`src/rtl/seq_divider.sv`:
```
// Shared multi-cycle restoring divider: one quotient bit per enabled clock,
// Busy/Ready handshake, quotient saturated to WIDTH_Q bits.
module seq_divider #(
  parameter int unsigned WIDTH_N = 26,
  parameter int unsigned WIDTH_D = 26,
  parameter int unsigned WIDTH_Q = 16
) (
  input  logic               clk,
  input  logic               rst,
  input  logic               en,
  input  logic               go,
  input  logic [WIDTH_N-1:0] dividend,
  input  logic [WIDTH_D-1:0] divisor,
  output logic               busy,
  output logic               ready,
  output logic [WIDTH_Q-1:0] quotient,
  output logic [WIDTH_D-1:0] remainder,
  output logic               sat,
  output logic               dbz
);

  localparam int unsigned CW = (WIDTH_N > 1) ? $clog2(WIDTH_N) : 1;
  localparam logic [WIDTH_N-1:0] QMAX = WIDTH_N'({WIDTH_Q{1'b1}});

  typedef enum logic [1:0] {IDLE, RUN, DONE} state_e;

  state_e             state_q, state_d;
  logic [WIDTH_N-1:0] last_n_q, last_n_d;
  logic [WIDTH_D-1:0] last_d_q, last_d_d;
  logic [WIDTH_N-1:0] shift_q, shift_d;
  logic [WIDTH_D:0]   r_q, r_d;
  logic [CW-1:0]      cnt_q, cnt_d;
  logic [WIDTH_Q-1:0] quot_q, quot_d;
  logic [WIDTH_D-1:0] rem_q, rem_d;
  logic               sat_q, sat_d;
  logic               dbz_q, dbz_d;

  logic               start;
  logic [WIDTH_D+1:0] r_shift;
  logic               q_bit;
  logic [WIDTH_D:0]   r_next;
  logic [WIDTH_N-1:0] shift_next;

  // The dividend shifts out MSB-first while quotient bits shift in at the LSB,
  // so after WIDTH_N steps shift_next holds the full quotient.
  always_comb begin
    state_d  = state_q;
    last_n_d = last_n_q;
    last_d_d = last_d_q;
    shift_d  = shift_q;
    r_d      = r_q;
    cnt_d    = cnt_q;
    quot_d   = quot_q;
    rem_d    = rem_q;
    sat_d    = sat_q;
    dbz_d    = dbz_q;

    start      = (state_q != RUN) &&
                 (go || (dividend != last_n_q) || (divisor != last_d_q));
    r_shift    = {r_q, shift_q[WIDTH_N-1]};
    q_bit      = (r_shift >= (WIDTH_D+2)'(last_d_q));
    r_next     = q_bit ? (r_shift[WIDTH_D:0] - (WIDTH_D+1)'(last_d_q))
                       : r_shift[WIDTH_D:0];
    shift_next = {shift_q[WIDTH_N-2:0], q_bit};

    if (en) begin
      case (state_q)
        IDLE, DONE: begin
          if (start) begin
            last_n_d = dividend;
            last_d_d = divisor;
            shift_d  = dividend;
            r_d      = '0;
            cnt_d    = '0;
            sat_d    = 1'b0;
            dbz_d    = 1'b0;
            state_d  = RUN;
          end
        end
        RUN: begin
          shift_d = shift_next;
          r_d     = r_next;
          cnt_d   = cnt_q + 1'b1;
          if (cnt_q == CW'(WIDTH_N - 1)) begin
            state_d = DONE;
            cnt_d   = '0;
            if (last_d_q == '0) begin
              quot_d = '1;
              rem_d  = WIDTH_D'(last_n_q);
              sat_d  = 1'b1;
              dbz_d  = 1'b1;
            end else begin
              sat_d  = (shift_next > QMAX);
              quot_d = (shift_next > QMAX) ? '1 : shift_next[WIDTH_Q-1:0];
              rem_d  = r_next[WIDTH_D-1:0];
            end
          end
        end
        default: state_d = IDLE;
      endcase
    end
  end

  always_ff @(posedge clk) begin
    if (rst) begin
      state_q  <= IDLE;
      last_n_q <= '0;
      last_d_q <= '0;
      shift_q  <= '0;
      r_q      <= '0;
      cnt_q    <= '0;
      quot_q   <= '0;
      rem_q    <= '0;
      sat_q    <= 1'b0;
      dbz_q    <= 1'b0;
    end else begin
      state_q  <= state_d;
      last_n_q <= last_n_d;
      last_d_q <= last_d_d;
      shift_q  <= shift_d;
      r_q      <= r_d;
      cnt_q    <= cnt_d;
      quot_q   <= quot_d;
      rem_q    <= rem_d;
      sat_q    <= sat_d;
      dbz_q    <= dbz_d;
    end
  end

  assign busy      = (state_q == RUN);
  assign ready     = (state_q == DONE);
  assign quotient  = quot_q;
  assign remainder = rem_q;
  assign sat       = sat_q;
  assign dbz       = dbz_q;

endmodule

```
`config.mk`:
```
export PLATFORM = asap7
export DESIGN_NAME = seq_divider
export DESIGN_NICKNAME = d
export VERILOG_FILES = /design/src/rtl/seq_divider.sv
export SDC_FILE = /design/constraint.sdc
export NUM_CORES = 1
export LEC_CHECK = 0
export ABC_AREA = 1
export BUFFER_PORTS_ARGS = -buffer_cell BUFx2_ASAP7_75t_R
export CORE_MARGIN = 2
export CORE_UTILIZATION = 40
export CORNER = WC
export DETAILED_ROUTE_END_ITERATION = 7
export GPL_TIMING_DRIVEN = 0
export MAX_ROUTING_LAYER = M5
export PLACE_DENSITY_LB_ADDON = 0.2
export SLEW_MARGIN = 20
export SYNTH_ARGS = -nofsm -noshare
export SYNTH_HDL_FRONTEND = slang
export SYNTH_SLANG_ARGS = --single-unit
```
`constraint.sdc`:
```
# times in ps, capacitances in fF
create_clock -name clk -period 1370 [get_ports clk]
set_input_delay 274 -clock clk [delete_from_list [all_inputs] [get_ports clk]]
set_output_delay 274 -clock clk [all_outputs]
set_load 2 [all_outputs]
```
`asap7_excerpts/config.mk`:
```
# Excerpt of asap7/config.mk
# The design's config.mk overrides what is set with ?=.
export DONT_USE_CELLS          = *x1p*_ASAP7* *xp*_ASAP7*
export DONT_USE_CELLS          += SDF* ICG*
export PLACE_DENSITY ?= 0.60
export MIN_ROUTING_LAYER       ?= M2
export MIN_CLK_ROUTING_LAYER   ?= M4
export MAX_ROUTING_LAYER       ?= M7
```
`asap7_excerpts/tech.lef`:
```
# Excerpt of asap7/lef/asap7_tech_1x_201209.lef
LAYER M1
  TYPE ROUTING ;
  DIRECTION VERTICAL ;
  PITCH 0.036 ;
  WIDTH 0.018 ;
END M1
LAYER M2
  TYPE ROUTING ;
  DIRECTION HORIZONTAL ;
  WIDTH 0.018 ;
  PITCH 0.045 0.036 ;
END M2
LAYER M3
  TYPE ROUTING ;
  DIRECTION VERTICAL ;
  PITCH 0.036 ;
  WIDTH 0.018 ;
END M3
LAYER M4
  TYPE ROUTING ;
  DIRECTION HORIZONTAL ;
  PITCH 0.048 ;
  WIDTH 0.024 ;
END M4
LAYER M5
  TYPE ROUTING ;
  DIRECTION VERTICAL ;
  PITCH 0.048 ;
  WIDTH 0.024 ;
END M5
LAYER M6
  TYPE ROUTING ;
  DIRECTION HORIZONTAL ;
  PITCH 0.064 ;
  WIDTH 0.032 ;
END M6
LAYER M7
  TYPE ROUTING ;
  DIRECTION VERTICAL ;
  PITCH 0.064 ;
  WIDTH 0.032 ;
  TYPE ROUTING ;
  DIRECTION VERTICAL ;
END M7
# Excerpt of asap7/lef/asap7sc7p5t_28_R_1x_220121a.lef
SITE asap7sc7p5t
  CLASS CORE ;
  SIZE 0.054 BY 0.270 ;
END asap7sc7p5t
```
`asap7_excerpts/setRC.tcl`:
```
# Excerpt of asap7/setRC.tcl
# kohm/um and fF/um, for estimates until the routed wires are extracted.
set_layer_rc -layer M2 -resistance 4.62311E-02 -capacitance 1.84542E-01
set_layer_rc -layer M3 -resistance 3.63251E-02 -capacitance 1.53955E-01
set_layer_rc -layer M4 -resistance 2.03083E-02 -capacitance 1.89434E-01
set_layer_rc -layer M5 -resistance 1.93005E-02 -capacitance 1.71593E-01
set_layer_rc -layer M6 -resistance 1.18619E-02 -capacitance 1.76146E-01
set_layer_rc -layer M7 -resistance 1.25311E-02 -capacitance 1.47030E-01
set_wire_rc -signal -resistance 3.23151E-02 -capacitance 1.73323E-01
set_wire_rc -clock -resistance 5.13971E-02 -capacitance 1.44549E-01
```
`asap7_excerpts/cells.lib`:
```
/* Parts of the Liberty data used for synthesis and timing (excerpt, values as in the source).
   Cells: for some kinds of gate, the type with the most instances after synthesis (run 1). It also
   covers part of the worst setup path after layout (run 1). Delay tables are given for some arcs of
   that path, cut to the rows and columns near its slews and loads. Further tables are examples,
   with their first few index points only. Units and nominal conditions, the same in each file, are
   given once. Everything else is left out. */
/* asap7/lib/NLDM/asap7sc7p5t_AO_RVT_SS_nldm_211120.lib.gz */
library (asap7sc7p5t_AO_RVT_SS_nldm_211120) {
  delay_model : table_lookup;
  capacitive_load_unit (1,ff);
  leakage_power_unit : "1pW";
  time_unit : "1ps";
  voltage_unit : "1V";
  input_threshold_pct_fall : 50;
  input_threshold_pct_rise : 50;
  nom_temperature : 100;
  nom_voltage : 0.63;
  output_threshold_pct_fall : 50;
  output_threshold_pct_rise : 50;
  slew_lower_threshold_pct_fall : 10;
  slew_lower_threshold_pct_rise : 10;
  slew_upper_threshold_pct_fall : 90;
  slew_upper_threshold_pct_rise : 90;
  operating_conditions (PVT_0P63V_100C) {
    process : 1;
    temperature : 100;
    voltage : 0.63;
  }
  power_lut_template (power_template_7x7_x1) {
    variable_1 : input_transition_time;
    variable_2 : total_output_net_capacitance;
  }
  cell (AOI21x1_ASAP7_75t_R) {
    area : 0.11664;
    leakage_power () {
      value : 1808.77;
    }
    pin (Y) {
      direction : output;
      function : "(!A1 * !B) + (!A2 * !B)";
      internal_power () {
        related_pin : "B";
        when : "(!A1 * !A2)";
        rise_power (power_template_7x7_x1) {
          index_1 ("5, 10, 20");
          index_2 ("0.36, 0.72");
          values ( \
            "0.200652, 0.203109", \
            "0.197194, 0.198497", \
            "0.193203, 0.194486" \
          );
        }
      }
    }
    pin (A1) {
      direction : input;
      capacitance : 1.02945;
    }
    pin (A2) {
      direction : input;
      capacitance : 0.885352;
    }
    pin (B) {
      direction : input;
      capacitance : 1.06635;
    }
  }
}
/* asap7/lib/NLDM/asap7sc7p5t_INVBUF_RVT_SS_nldm_220122.lib.gz */
library (asap7sc7p5t_INVBUF_RVT_SS_nldm_211120) {
  lu_table_template (delay_template_7x7_x1) {
    variable_1 : input_net_transition;
    variable_2 : total_output_net_capacitance;
  }
  cell (BUFx2_ASAP7_75t_R) {
    area : 0.0729;
    pin (Y) {
      direction : output;
      function : "A";
      timing () {
        related_pin : "A";
        timing_sense : positive_unate;
        timing_type : combinational;
        cell_rise (delay_template_7x7_x1) {
          index_1 ("80, 160, 320");
          index_2 ("5.76, 11.52");
          values ( \
            "62.1418, 80.8792", \
            "76.5867, 95.437", \
            "96.8407, 115.442" \
          );
        }
        cell_fall (delay_template_7x7_x1) {
          index_1 ("20, 40, 80");
          index_2 ("1.44, 2.88, 5.76");
          values ( \
            "32.9584, 37.607, 45.5072", \
            "39.9892, 44.6455, 52.5143", \
            "51.0861, 56.051, 64.2226" \
          );
        }
      }
    }
    pin (A) {
      direction : input;
      capacitance : 0.5065;
    }
  }
  cell (INVx1_ASAP7_75t_R) {
    area : 0.04374;
    leakage_power () {
      value : 707.158;
    }
    pin (Y) {
      direction : output;
      function : "!A";
      timing () {
        related_pin : "A";
        timing_sense : negative_unate;
        timing_type : combinational;
        cell_rise (delay_template_7x7_x1) {
          index_1 ("10, 20, 40");
          index_2 ("5.76, 11.52");
          values ( \
            "44.1006, 80.8881", \
            "47.7034, 84.4857", \
            "55.3468, 92.0173" \
          );
        }
      }
    }
    pin (A) {
      direction : input;
      capacitance : 0.578766;
    }
  }
}
/* asap7/lib/NLDM/asap7sc7p5t_SEQ_RVT_SS_nldm_220123.lib */
library (asap7sc7p5t_SEQ_RVT_SS_nldm_220123) {
  lu_table_template (delay_template_7x7) {
    variable_1 : input_net_transition;
    variable_2 : total_output_net_capacitance;
  }
  cell (DFFHQNx1_ASAP7_75t_R) {
    area : 0.2916;
    pin (QN) {
      direction : output;
      function : "IQN";
      timing () {
        related_pin : "CLK";
        timing_sense : non_unate;
        timing_type : rising_edge;
        cell_fall (delay_template_7x7) {
          index_1 ("10, 20, 40, 80");
          index_2 ("0.72, 1.44, 2.88");
          values ( \
            "70.7562, 79.0601, 92.1511", \
            "74.375, 82.6789, 95.7604", \
            "81.2066, 89.5065, 102.591", \
            "91.8459, 100.137, 113.216" \
          );
        }
      }
    }
    pin (CLK) {
      direction : input;
      capacitance : 0.446638;
    }
    pin (D) {
      direction : input;
      capacitance : 0.524726;
    }
    ff (IQN,IQNN) {
      clocked_on : "CLK";
      next_state : "!D";
    }
  }
}
/* asap7/lib/NLDM/asap7sc7p5t_SIMPLE_RVT_SS_nldm_211120.lib.gz */
library (asap7sc7p5t_SIMPLE_RVT_SS_nldm_211120) {
  lu_table_template (delay_template_7x7_x1) {
    variable_1 : input_net_transition;
    variable_2 : total_output_net_capacitance;
  }
  power_lut_template (power_template_7x7_x1) {
    variable_1 : input_transition_time;
    variable_2 : total_output_net_capacitance;
  }
  cell (NAND2x1_ASAP7_75t_R) {
    area : 0.08748;
    leakage_power () {
      value : 1019.9;
    }
    pin (Y) {
      direction : output;
      function : "(!A) + (!B)";
      internal_power () {
        related_pin : "B";
        rise_power (power_template_7x7_x1) {
          index_1 ("5, 10, 20");
          index_2 ("0.72, 1.44");
          values ( \
            "0.154834, 0.159677", \
            "0.148475, 0.154539", \
            "0.143537, 0.146808" \
          );
        }
      }
    }
    pin (A) {
      direction : input;
      capacitance : 0.924899;
    }
    pin (B) {
      direction : input;
      capacitance : 0.924444;
    }
  }
  cell (NOR2x1_ASAP7_75t_R) {
    area : 0.08748;
    pin (Y) {
      direction : output;
      function : "(!A * !B)";
      timing () {
        related_pin : "B";
        timing_sense : negative_unate;
        timing_type : combinational;
        cell_fall (delay_template_7x7_x1) {
          index_1 ("40, 80");
          index_2 ("0.72, 1.44");
          values ( \
            "20.5977, 25.8017", \
            "27.8939, 35.2207" \
          );
        }
      }
    }
    pin (A) {
      direction : input;
      capacitance : 0.940205;
    }
    pin (B) {
      direction : input;
      capacitance : 0.955654;
    }
  }
}
```
**Cells and area after synthesis (run 1), for the excerpt's cell types**

Cells by type:

| cell | count | total area (µm²) |
|---|---|---|
| AOI21x1 | 240 | 27.994 |
| INVx1 | 210 | 9.185 |
| NAND2x1 | 190 | 16.621 |
| DFFHQNx1 | 156 | 45.490 |
| NOR2x1 | 101 | 8.835 |
| BUFx2 | 51 | 3.718 |
| other types (31) | 499 | 57.810 |
| total | 1447 | 169.653 |

**Slew, load and delay along the final worst setup path (run 1)**

With extracted wires. A load is pins plus wire; the timer also models wire resistance, so a delay can differ from the table's value at that load.

- Path type: register to output
- Launch clock arrival: 135.3 ps

Arcs:

| cell | timing arc | edges | input wire delay (ps) | slew at the input (ps) | load (fF) | cell delay (ps) | output arrival (ps) |
|---|---|---|---|---|---|---|---|
| DFFHQNx1 | CLK to QN | rise to fall | 0.0 | 24.9 | 0.58 | 74.4 | 209.8 |
| BUFx2 | A to Y | fall to fall | 0.0 | 28.1 | 4.29 | 44.2 | 254.0 |
| INVx1 | A to Y | fall to rise | 0.1 | 29.7 | 8.35 | 67.5 | 321.6 |
| BUFx2 | A to Y | rise to rise | 1.0 | 128.6 | 7.64 | 76.4 | 399.0 |
| NOR2x1 | B to Y | rise to fall | 0.5 | 64.0 | 0.63 | 24.1 | 423.7 |
| BUFx2 | A to Y | fall to fall | 0.1 | 28.5 | 2.24 | 38.4 | 462.1 |

- Data arrival time: 462.4 ps
- Required time: 1096.0 ps
- Slack: 633.6 ps

==> results.txt, run 1 <==
Max_cap viols = 0
Layout area overhead = 9.934%
Ys flop type = DFFHQNx1
Grt total ovfl = 0
M2 wire length = 1798 um
CTS sink cnt = 156
Setup Total Neg Slack = 0 ps
Total routed wirelength = 4627 um
RSZ-0062 raised after global routing = no
Part of the power in registers = 0.400
Final nets = 1624
Hold EP = quotient[3]$_SDFFE_PP0P_
Switching Power = 0.09127 mW
CP max FO = 10
Slew HR = 0.5154
Flop-to-flop setup slack = 673 ps
Post-DP HPWL = 3879 um
CP max-delay cell = BUFx2
Post-route ant nets = 0
Hold Vio Cnt, Final = 0
Top cell by count, worst path = BUFx2
Crit path required time = 1096 ps
Final max-slew violation count = 0
List of most frequent post-synthesis cells = AOI21x1 (240), INVx1 (210), NAND2x1 (190), DFFHQNx1 (156), NOR2x1 (101)
CTS HTree Levels = 4
Worst-margin pin slew = 155.1 ps
PwrDens = 1571 nW/um^2
Power Total = 0.2930 mW
Post-CTS setup repair buffer count = 0
Highest Clock Rate = 1358 MHz
Most numerous cell in the Yosys netlist = AOI21x1
Initial cell density of the core = 0.4083
Largest net degree at the start of global routing = 17
Status = finished clean
Post-Syn Area = 169.7 um^2
Ports = 102
Input/output buffers = 101
Ys async rst share = 0
CP delay by family, top = buffers and inverters
GR Util All Layers = 0.1188
Clk slew on worst S/H paths = 26 ps
Chip height = 24.59 um
Pre-Repair DR Iteration Count = 3
Post-cts repair resize count = 0
Leading area contributor after synthesis = DFFHQNx1
Final min period = 736.4 ps
M3 WL = 2356 um
Area of the multi-input gates = 106.6 um^2
Critical Path AT = 462 ps
Hold_sp = shift_q[2]$_SDFFE_PP0P_
Cell internal pwr = 0.1993 mW
Count of cell types in the netlist = 37
Number of diodes = 0
Core Rows = 75
Inserted Clock Buffers = 17
Vias = 12540
CP startpoint kind = register
Core Area = 415.5 um^2
Clk buf depth = 2
Mean area per synthesized cell = 0.1172 um^2
Synth Warn # = 1
DRT iter0 DRCs = 160
Clock Latency Late Sink = 137 ps
Crit path buffers/inverters = 4
Fill count = 2302
Static Leakage = 2384 nW
VDD IR max = 0.7184 mV
Hold_buf cts = 0
Wire per inst = 2.678 um
Clock power frac = 0.335
Root Buffer = BUFx4
Hold Path Depth = 1
Share of cells above drive strength 1 = 0.2750
Setup Crit Path Kind = reg2out
Critical R2R Launch = last_d_q[0]$_SDFFE_PP0P_
Top cells by area, synth = DFFHQNx1 (27%), AOI21x1 (17%), NAND2x1 (9.8%)
CP Cell Sequence = BUFx2, INVx1, BUFx2, NOR2x1, BUFx2
Vias in the first global route = 11340
Syn Inst Count = 1447
M4 WL post-DR = 312 um
Syn_nets = 1504
DRC viols = 0
First-pass GRT wire length = 6764 um
Die area = 604.9 um^2
Skew final = 15.57 ps
Post-route clock period utilization = 0.5375
Sw frac = 0.3115
Detail-routed via count per cell = 7.258
Reg2reg end = remainder[24]$_SDFFE_PP0P_
Post-synthesis sequential area ratio = 0.2681
Setup crit end kind = output port
Reg area = 45.49 um^2
Yosys reg bits = 156
Comb pwr share = 0.265
Min-delay worst type = reg2reg
FF-to-FF path depth = 16
Die width = 24.59 um
Longest individual stage delay on the worst path = 76 ps
Setup Viol. Count Final = 0
Top cell type's share of synthesized area = 0.2681
CTS tree = done
Routability Congestion = 0.6626
CP startpoint = state_q[0]$_SDFFE_PP0P_
-- worst register-to-register path: stages (launching register included) --
cell	delay, ps
DFFHQNx1	74
BUFx2	54
INVx1	36
NAND2x1	28
INVx1	25
FAx1	56
OAI21x1	36
AOI21x1	60
NAND3x2	37
AOI21x1	33
NOR2x2	24
BUFx6f	37
INVx3	42
OAI21x1	33
NAND2x1	37
OAI21x1	33
AOI21x1	24
-- registers in the layout, indices dropped and copies added, names as in the netlist --
name / cells
quotient: 16
remainder: 26
r_q: 27
dbz: 1
cnt_q: 5
last_d_q: 26
last_n_q: 26
shift_q: 26
sat: 1
state_q: 2
-- per-layer routing --
metal | track usage | part of all wire | vias to the layer above
M7 | - | 0 | -
M6 | - | 0 | 0
M5 | 0.02638 | 0.035 | 0
M4 | 0.02197 | 0.067 | 119
M3 | 0.1951 | 0.51 | 565
M2 | 0.1971 | 0.39 | 6962
M1 | - | - | 4896
-- how the worst max path moves through the flow --
stage,to,slack (ps),cells after the start
finish,ready,634,5
global route,ready,615,5
CTS,ready,638,5
detailed placement,shift_q[25]$_SDFFE_PP0P_,612,13
global placement,shift_q[25]$_SDFFE_PP0P_,614,13
floorplan,last_d_q[0]$_SDFFE_PP0P_,711,10
-- layout by cell type (no fill, tap or decap), drive strengths merged, types with 31 or more instances in the layout --
cell type and count:
AOI21 240, INV 220, BUF 217, NAND2 197, DFFHQN 156, NOR2 107, OAI21 92, OA21 72
AO21 62, XOR2 61, AND3 32, AND2 31
-- power groups by stage --
stage / combinational [mW] / clock (mW) / sequential [mW]
global placement: 0.0769 / 0 / 0.121
detailed placement: 0.0772 / 0 / 0.121
floorplan: 0.0641 / 0 / 0.120
finish: 0.0775 / 0.0981 / 0.117
CTS: 0.0774 / 0.0994 / 0.117
global route: 0.0807 / 0.103 / 0.118
-- metrics by stage --
| stage | instances | worst slack, ps | hold slack (ps) | utilization | area (um^2) |
|---|---|---|---|---|---|
| 6_report | 1728 | 633.6 | 76.41 | 0.4488 | 186.5 |
| 5_1_grt | 1728 | 615.1 | 81.26 | 0.4488 | 186.5 |
| 4_1_cts | 1728 | 637.7 | 74.07 | 0.4488 | 186.5 |
| 3_5_place_dp | 1698 | 612.2 | 78.90 | 0.4365 | 181.4 |
| 3_3_place_gp | 1698 | 614.4 | 79.36 | 0.4365 | 181.4 |
| 2_1_floorplan | 1447 | 710.8 | 75.57 | - | 169.7 |
-- cell type report --
type / instances / area share
multi-input combinational: 985 / 0.5718
timing repair buffer: 101 / 0.03948
inverter: 213 / 0.05027
sequential: 156 / 0.2439
clock buffer: 23 / 0.02400
buffer: 93 / 0.04370
tap: 150 / 0.02345
clock inverter: 7 / 0.003440
-- cell families (layout without fill, tap and decap cells) --
| family | after synthesis | after routing | synth area share |
|---|---|---|---|
| AOI/OAI and AO/OA | 486 | 486 | 0.3206 |
| xor gates and xnor gates | 84 | 84 | 0.07967 |
| DFF | 156 | 156 | 0.2681 |
| and+or+nand+nor | 412 | 412 | 0.2255 |
| adders and majority gates | 3 | 3 | 0.002750 |
| buffers and inverters | 306 | 437 | 0.1033 |
(Power assumes the default switching activity.)
==> run 2: changes to the inputs <==
==> constraint.sdc (replaced) <==
# times in ps, capacitances in fF
create_clock -name clk -period 690 [get_ports clk]
set_input_delay 138 -clock clk [delete_from_list [all_inputs] [get_ports clk]]
set_output_delay 138 -clock clk [all_outputs]
set_load 2 [all_outputs]
==> run 2 against run 1 <==
Hold slack worse by 34 ps. Die area unchanged. Clock skew down 0.27 ps. Global-route usage about the same. Critical endpoint is now remainder[18]$_SDFFE_PP0P_.
==> results.txt, run 2 (synthesized netlist as in run 1, its figures left out) <==
Hold EP = last_n_q[23]$_SDFFE_PP0P_ (was quotient[3]$_SDFFE_PP0P_)
Layout area overhead = 10.04% (was 9.934%)
Final min period = 662.8 ps
Reg2reg end = remainder[18]$_SDFFE_PP0P_ (was remainder[24]$_SDFFE_PP0P_)
Grt total ovfl = 0 (unchanged)
Ports = 102 (unchanged)
Post-DP HPWL = 3879 um (unchanged)
CTS tree = done (unchanged)
Setup Total Neg Slack = 0 ps (unchanged)
DRC viols = 0 (unchanged)
Post-route clock period utilization = 0.9606
Setup crit end kind = register (was output port)
Status = finished clean (unchanged)
Most common cell after layout, fill and taps aside = AOI21x1 (unchanged)
Clock Latency Late Sink = 136 ps (was 137 ps)
Number of diodes = 0 (unchanged)
Wire per inst = 2.677 um (was 2.678 um)
Vias = 12570 (was 12540)
Setup Viol. Count Final = 0 (unchanged)
Clk buf depth = 2 (unchanged)
Power Total = 0.5797 mW (was 0.2930 mW)
Hold_buf cts = 0 (unchanged)
RSZ-0062 raised after global routing = no (unchanged)
Final max-slew violation count = 0 (unchanged)
Static Leakage = 2387 nW (was 2384 nW)
Longest individual stage delay on the worst path = 75 ps (was 76 ps)
Post-route ant nets = 0 (unchanged)
Flop-to-flop setup slack = 27 ps (was 673 ps)
Total routed wirelength = 4632 um (was 4627 um)
GR Util All Layers = 0.1189 (was 0.1188)
Slew HR = 0.5069 (was 0.5154)
Initial cell density of the core = 0.4083 (unchanged)
Crit path required time = 792 ps (was 1096 ps)
CP startpoint kind = register (unchanged)
Final nets = 1626 (was 1624)
First-pass GRT wire length = 6769 um (was 6764 um)
CP Cell Sequence = BUFx3, INVx1, NAND2x1, INVx1, FAx1, OAI21x1, AOI21x1, BUFx2, AOI21x1, OAI21x1, NAND2x1, NAND3x1, AOI21x1, OAI21x1, NAND2x1, AOI21x1 (was BUFx2, INVx1, BUFx2, NOR2x1, BUFx2)
Share of cells above drive strength 1 = 0.2759 (was 0.2750)
Clk slew on worst S/H paths = 25 ps (was 26 ps)
CP max-delay cell = DFFHQNx1 (was BUFx2)
CTS HTree Levels = 4 (unchanged)
Inserted Clock Buffers = 17 (unchanged)
Hold Vio Cnt, Final = 0 (unchanged)
Highest Clock Rate = 1509 MHz
Largest net degree at the start of global routing = 17 (unchanged)
Max_cap viols = 0 (unchanged)
Input/output buffers = 101 (unchanged)
Die width = 24.59 um (unchanged)
Worst-margin pin slew = 157.8 ps (was 155.1 ps)
Post-Route Utilization = 0.4493 (was 0.4488)
Hold Path Depth = 2 (was 1)
Top reg by flops = r_q (unchanged)
Core Rows = 75 (unchanged)
FF-to-FF path depth = 16 (unchanged)
Critical Path AT = 765 ps (was 462 ps)
Min-delay worst type = in2reg (was reg2reg)
CTS sink cnt = 156 (unchanged)
CP max FO = 7 (was 10)
Detail-routed via count per cell = 7.266 (was 7.258)
Largest register FFs = 27 (unchanged)
Top cell by count, worst path = AOI21x1 (was BUFx2)
Skew final = 15.30 ps (was 15.57 ps)
VDD IR max = 1.425 mV (was 0.7184 mV)
Crit path buffers/inverters = 4 (unchanged)
Core Area = 415.5 um^2 (unchanged)
Routability Congestion = 0.6626 (unchanged)
Hold_sp = dividend[23] (was shift_q[2]$_SDFFE_PP0P_)
Root Buffer = BUFx4 (unchanged)
Die area = 604.9 um^2 (unchanged)
Most frequent cells in the layout = AOI21x1 (240), INVx1 (210), NAND2x1 (190) (unchanged)
Fill count = 2303 (was 2302)
DRT iter0 DRCs = 184 (was 160)
Pre-Repair DR Iteration Count = 3 (unchanged)
Vias in the first global route = 11350 (was 11340)
CP delay by family, top = compound AO/OA/AOI/OAI gates (was buffers and inverters)
Critical R2R Launch = last_d_q[0]$_SDFFE_PP0P_ (unchanged)
PwrDens = 3105 nW/um^2 (was 1571 nW/um^2)
Setup Crit Path Kind = reg2reg (was reg2out)
Chip height = 24.59 um (unchanged)
[run 2: changes by cell type in the layout (fill, tap and decap cells not counted)]
cell | before | now
BUFx2 | 154 | 155
BUFx3 | 27 | 28
INVx3 | 5 | 4
INVx4 | 0 | 1
[run 2: how the worst max path moves through the flow]
| stage | startpoint | to | slack (ps) | cells after the start |
|---|---|---|---|---|
| final | last_d_q[0]$_SDFFE_PP0P_ | remainder[18]$_SDFFE_PP0P_ | 27 | 16 |
| after global routing | last_d_q[0]$_SDFFE_PP0P_ | remainder[18]$_SDFFE_PP0P_ | 5 | 16 |
| after global placement | last_d_q[0]$_SDFFE_PP0P_ | remainder[24]$_SDFFE_PP0P_ | 10 | 16 |
| after CTS | last_d_q[0]$_SDFFE_PP0P_ | remainder[24]$_SDFFE_PP0P_ | 17 | 16 |
| after floorplan | last_d_q[0]$_SDFFE_PP0P_ | remainder[23]$_SDFFE_PP0P_ | 109 | 16 |
| after detailed placement | last_d_q[0]$_SDFFE_PP0P_ | remainder[24]$_SDFFE_PP0P_ | 8 | 16 |
[run 2: metrics by stage]
stage	setup slack [ps]	instance area, um^2	hold WS [ps]	cells
after floorplan	108.5	169.7	75.57	1447
after global routing	5.409	186.7	31.74	1730
after global placement	10.00	181.4	79.36	1698
final	27.18	186.7	42.56	1730
after CTS	17.43	186.6	39.36	1729
after detailed placement	7.934	181.4	78.90	1698
[run 2: where the power goes]
group / leakage, nW / switching (mW) / total (mW) / internal [mW]
registers: 415 / 0.00929 / 0.233 / 0.223
logic: 1870 / 0.0872 / 0.153 / 0.0635
clock network: 102 / 0.0847 / 0.194 / 0.110
total: 2390 / 0.181 / 0.580 / 0.396
[run 2: what timing repair did]
action,4_1_cts,5_1_grt
endpoints found under the setup margin,1,5
pin swaps,1,1
resized for setup,0,2
setup buffers,1,1
[run 2: cell type report]
type | instances | area (um^2) | area share
clock buffers | 23 | 4.476 | 0.02398
flip-flops and latches | 156 | 45.49 | 0.2437
repair buffers | 103 | 7.509 | 0.04022
multi-input cells | 985 | 106.6 | 0.5712
inverters | 213 | 9.390 | 0.05030
clock inverters | 7 | 0.6415 | 0.003436
well taps | 150 | 4.374 | 0.02343
plain buffers | 93 | 8.165 | 0.04374
[run 2: routing by layer]
metal / routed length, um / vias to the layer above / global-route usage
M5: 161 / 0 / 0.02638
M6: 0 / 0 / -
M2: 1789 / 6986 / 0.1971
M1: - / 4900 / -
M4: 319 / 120 / 0.02197
M3: 2361 / 564 / 0.1955
M7: 0 / - / -
==> run 3: changes to the inputs <==
--- a/config.mk
+++ b/config.mk
@@ -5,13 +5,13 @@
 export SDC_FILE = /design/constraint.sdc
 export NUM_CORES = 1
 export LEC_CHECK = 0
-export ABC_AREA = 1
 export BUFFER_PORTS_ARGS = -buffer_cell BUFx2_ASAP7_75t_R
 export CORE_MARGIN = 2
 export CORE_UTILIZATION = 40
 export CORNER = WC
+export CTS_CLUSTER_SIZE = 28
 export DETAILED_ROUTE_END_ITERATION = 7
-export GPL_TIMING_DRIVEN = 0
+export GPL_TIMING_DRIVEN = 1
 export MAX_ROUTING_LAYER = M5
 export PLACE_DENSITY_LB_ADDON = 0.2
 export SLEW_MARGIN = 20
==> run 3 against run 2 <==
Critical path depth down 3. Maximum frequency down 0.84%. Sequential power up 2%. Largest power group unchanged. Critical endpoint is now remainder[5]$_SDFFE_PP0P_. First-iteration DRC count up 61%. Power down 2.9%. Sequential cell count unchanged. Global-route usage down 1.0 points.
==> results.txt, run 3 <==
CTS tree = done (unchanged)
Min-delay worst type = in2reg (unchanged)
Part of the power in registers = 0.421 (was 0.401)
Clock power frac = 0.382 (was 0.335)
CP max-delay cell = DFFHQNx1 (unchanged)
Most common cell after layout, fill and taps aside = DFFHQNx1 (was AOI21x1)
Comb pwr share = 0.197 (was 0.263)
DRT iter0 DRCs = 297 (was 184)
Number of diodes = 0 (unchanged)
Crit path required time = 794 ps (was 792 ps)
Top reg by flops = r_q (unchanged)
Layout area overhead = 5.236% (was 10.04%)
Share of cells above drive strength 1 = 0.4314 (was 0.2759)
Highest Clock Rate = 1496 MHz (was 1509 MHz)
Fin area = 164.4 um^2 (was 186.7 um^2)
Setup Viol. Count Final = 0 (unchanged)
Largest net degree at the start of global routing = 76 (was 17)
List of most frequent post-synthesis cells = DFFHQNx1 (156), NAND2x1 (116), OA211x2 (107), INVx1 (101), AND2x2 (78) (was AOI21x1 (240), INVx1 (210), NAND2x1 (190), DFFHQNx1 (156), NOR2x1 (101))
Clock Latency Late Sink = 128 ps (was 136 ps)
Detail-routed via count per cell = 7.893 (was 7.266)
Final max-slew violation count = 0 (unchanged)
Setup crit end kind = register (unchanged)
Routability Congestion = 0.6455 (was 0.6626)
Setup Crit Path Kind = reg2reg (unchanged)
Largest register FFs = 27 (unchanged)
Worst-margin pin slew = 251.6 ps (was 157.8 ps)
Die width = 23.76 um (was 24.59 um)
Initial cell density of the core = 0.4078 (was 0.4083)
Hold Vio Cnt, Final = 0 (unchanged)
Power Total = 0.5631 mW (was 0.5797 mW)
Leading area contributor after synthesis = DFFHQNx1 (unchanged)
Mean area per synthesized cell = 0.1316 um^2 (was 0.1172 um^2)
Setup Total Neg Slack = 0 ps (unchanged)
Most frequent cells in the layout = DFFHQNx1 (156), BUFx2 (142), NAND2x1 (116) (was AOI21x1 (240), INVx1 (210), NAND2x1 (190))
Post-Route Utilization = 0.4291 (was 0.4493)
Skew final = 8.530 ps (was 15.30 ps)
DRC viols = 0 (unchanged)
Yosys reg bits = 156 (unchanged)
Vias in the first global route = 9688 (was 11350)
First-pass GRT wire length = 5778 um (was 6769 um)
Switching Power = 0.1609 mW (was 0.1812 mW)
PwrDens = 3425 nW/um^2 (was 3105 nW/um^2)
Longest individual stage delay on the worst path = 81 ps (was 75 ps)
Slew HR = 0.2137 (was 0.5069)
Ys async rst share = 0 (unchanged)
Most numerous cell in the Yosys netlist = DFFHQNx1 (was AOI21x1)
Setup ws final = 21.54 ps (was 27.18 ps)
Critical Path AT = 773 ps (was 765 ps)
Post-route ant nets = 0 (unchanged)
Cell internal pwr = 0.4001 mW (was 0.3961 mW)
VDD IR max = 1.756 mV (was 1.425 mV)
CP max FO = 11 (was 7)
Inserted Clock Buffers = 17 (unchanged)
Chip height = 23.76 um (was 24.59 um)
Worst hold slack = 62.40 ps (was 42.56 ps)
Core Rows = 72 (was 75)
Vias = 10800 (was 12570)
Post-cts repair resize count = 0 (unchanged)
Grt total ovfl = 0 (unchanged)
Clk slew on worst S/H paths = 26 ps (was 25 ps)
Top cell type's share of synthesized area = 0.2912 (was 0.2681)
Final nets = 1268 (was 1626)
CTS HTree Levels = 4 (unchanged)
CP Cell Sequence = INVx1, AND2x2, FAx1, MAJx2, OA211x2, OAI21x1, AO31x2, NAND3x2, BUFx6f, AND2x2, XNOR2x1, OAI21x1, OA211x2 (was BUFx3, INVx1, NAND2x1, INVx1, FAx1, OAI21x1, AOI21x1, BUFx2, AOI21x1, OAI21x1, NAND2x1, NAND3x1, AOI21x1, OAI21x1, NAND2x1, AOI21x1)
Wire per inst = 2.896 um (was 2.677 um)
Count of cell types in the netlist = 48 (was 37)
Post-synthesis sequential area ratio = 0.2912 (was 0.2681)
Non-filler cells, final = 1368 (was 1730)
Area after DPL = 158.1 um^2 (was 181.4 um^2)
CP startpoint kind = register (unchanged)
Status = finished clean (unchanged)
Syn Inst Count = 1187 (was 1447)
RSZ-0062 raised after global routing = no (unchanged)
Final min period = 668.5 ps (was 662.8 ps)
Post-CTS setup repair buffer count = 0 (was 1)
Sw frac = 0.2857 (was 0.3126)
Post-route clock period utilization = 0.9688 (was 0.9606)
Max_cap viols = 0 (unchanged)
Ports = 102 (unchanged)
GR Util All Layers = 0.1085 (was 0.1189)
Root Buffer = BUFx4 (unchanged)
Pre-Repair DR Iteration Count = 4 (was 3)
Hold_buf cts = 0 (unchanged)
Syn_nets = 1244 (was 1504)
Post-DP HPWL = 3181 um (was 3879 um)
Input/output buffers = 101 (unchanged)
Pre-CTS WS = 1.096 ps (was 7.934 ps)
Placed cell count = 1336 (was 1698)
Post-Syn Area = 156.2 um^2 (was 169.7 um^2)
CTS sink cnt = 156 (unchanged)
Static Leakage = 2086 nW (was 2387 nW)
Synth Warn # = 1 (unchanged)
Top cells by area, synth = DFFHQNx1 (29%), OA211x2 (8.0%), NAND2x1 (6.5%) (was DFFHQNx1 (27%), AOI21x1 (17%), NAND2x1 (9.8%))
Die area = 564.7 um^2 (was 604.9 um^2)
Total routed wirelength = 3962 um (was 4632 um)
Core Area = 383.2 um^2 (was 415.5 um^2)
Ys flop type = DFFHQNx1 (unchanged)
Clk buf depth = 2 (unchanged)
run 3: cell types whose count changed after synthesis, sizes merged, moves of 25 or more:
| cell | previous run | this run |
|---|---|---|
| AOI211 | 0 | 49 |
| NOR2 | 107 | 10 |
| AOI21 | 240 | 13 |
| BUF | 93 | 153 |
| NAND2 | 197 | 116 |
| OA211 | 0 | 107 |
| XOR2 | 61 | 36 |
| AND2 | 31 | 84 |
| INV | 213 | 102 |
| XNOR2 | 23 | 60 |
| OA21 | 72 | 29 |
| OAI21 | 92 | 21 |
run 3: logic make-up (layout without fill, tap and decap cells):
logic type      Yosys count  count (layout)  share of synthesized area
flops                   156             156                     0.2912
buf+inv                 255             292                     0.1221
simple gates            331             331                     0.1999
xor+xnor                 96              96                     0.1010
compound gates          338             338                     0.2762
fa+ha+maj                11              11                   0.009705
run 3: final cells by class:
type / instances / area (um^2)
clock buffers: 22 / 4.768
clock inverters: 10 / 1.502
fillers: 1972 / 218.7
inverters: 102 / 4.505
multi-input cells: 776 / 91.68
flip-flops and latches: 156 / 45.49
well taps: 144 / 4.199
repair buffers: 158 / 12.28
run 3: power by group through the flow:
stage / clock network, mW / logic, mW / registers, mW
finish: 0.215 / 0.111 / 0.237
floorplan: 0 / 0.108 / 0.237
global placement: 0 / 0.110 / 0.243
detailed placement: 0 / 0.111 / 0.243
global route: 0.224 / 0.116 / 0.237
CTS: 0.218 / 0.111 / 0.236
run 3: worst paths after layout:
kind / depth (start not counted) / slack [ps] / end / from
hold reg to reg: 1 / 78 / r_q[26]$_SDFFE_PP0P_ / r_q[26]$_SDFFE_PP0P_
setup / recovery: 13 / 22 / remainder[5]$_SDFFE_PP0P_ / last_d_q[0]$_SDFFE_PP0P_
setup reg to reg: 13 / 22 / remainder[5]$_SDFFE_PP0P_ / last_d_q[0]$_SDFFE_PP0P_
hold / removal: 2 / 62 / last_d_q[13]$_SDFFE_PP0P_ / divisor[13]
run 3: layer usage:
metal / wire [um] / track usage / part of all wire / vias to the layer above
M7: 0 / - / 0 / -
M6: 0 / - / 0 / 0
M5: 137 / 0.02010 / 0.035 / 0
M4: 293 / 0.02342 / 0.074 / 78
M3: 1840 / 0.1597 / 0.46 / 545
M2: 1690 / 0.2027 / 0.43 / 6090
M1: - / - / - / 4084
run 3: critical path, delay by kind of cell, from the launching register on:
kind	cells	cell delay, ps
xor+xnor	1	41
flops	1	81
simple gates	3	118
fa+ha+maj	2	94
compound gates	5	215
buf+inv	2	89
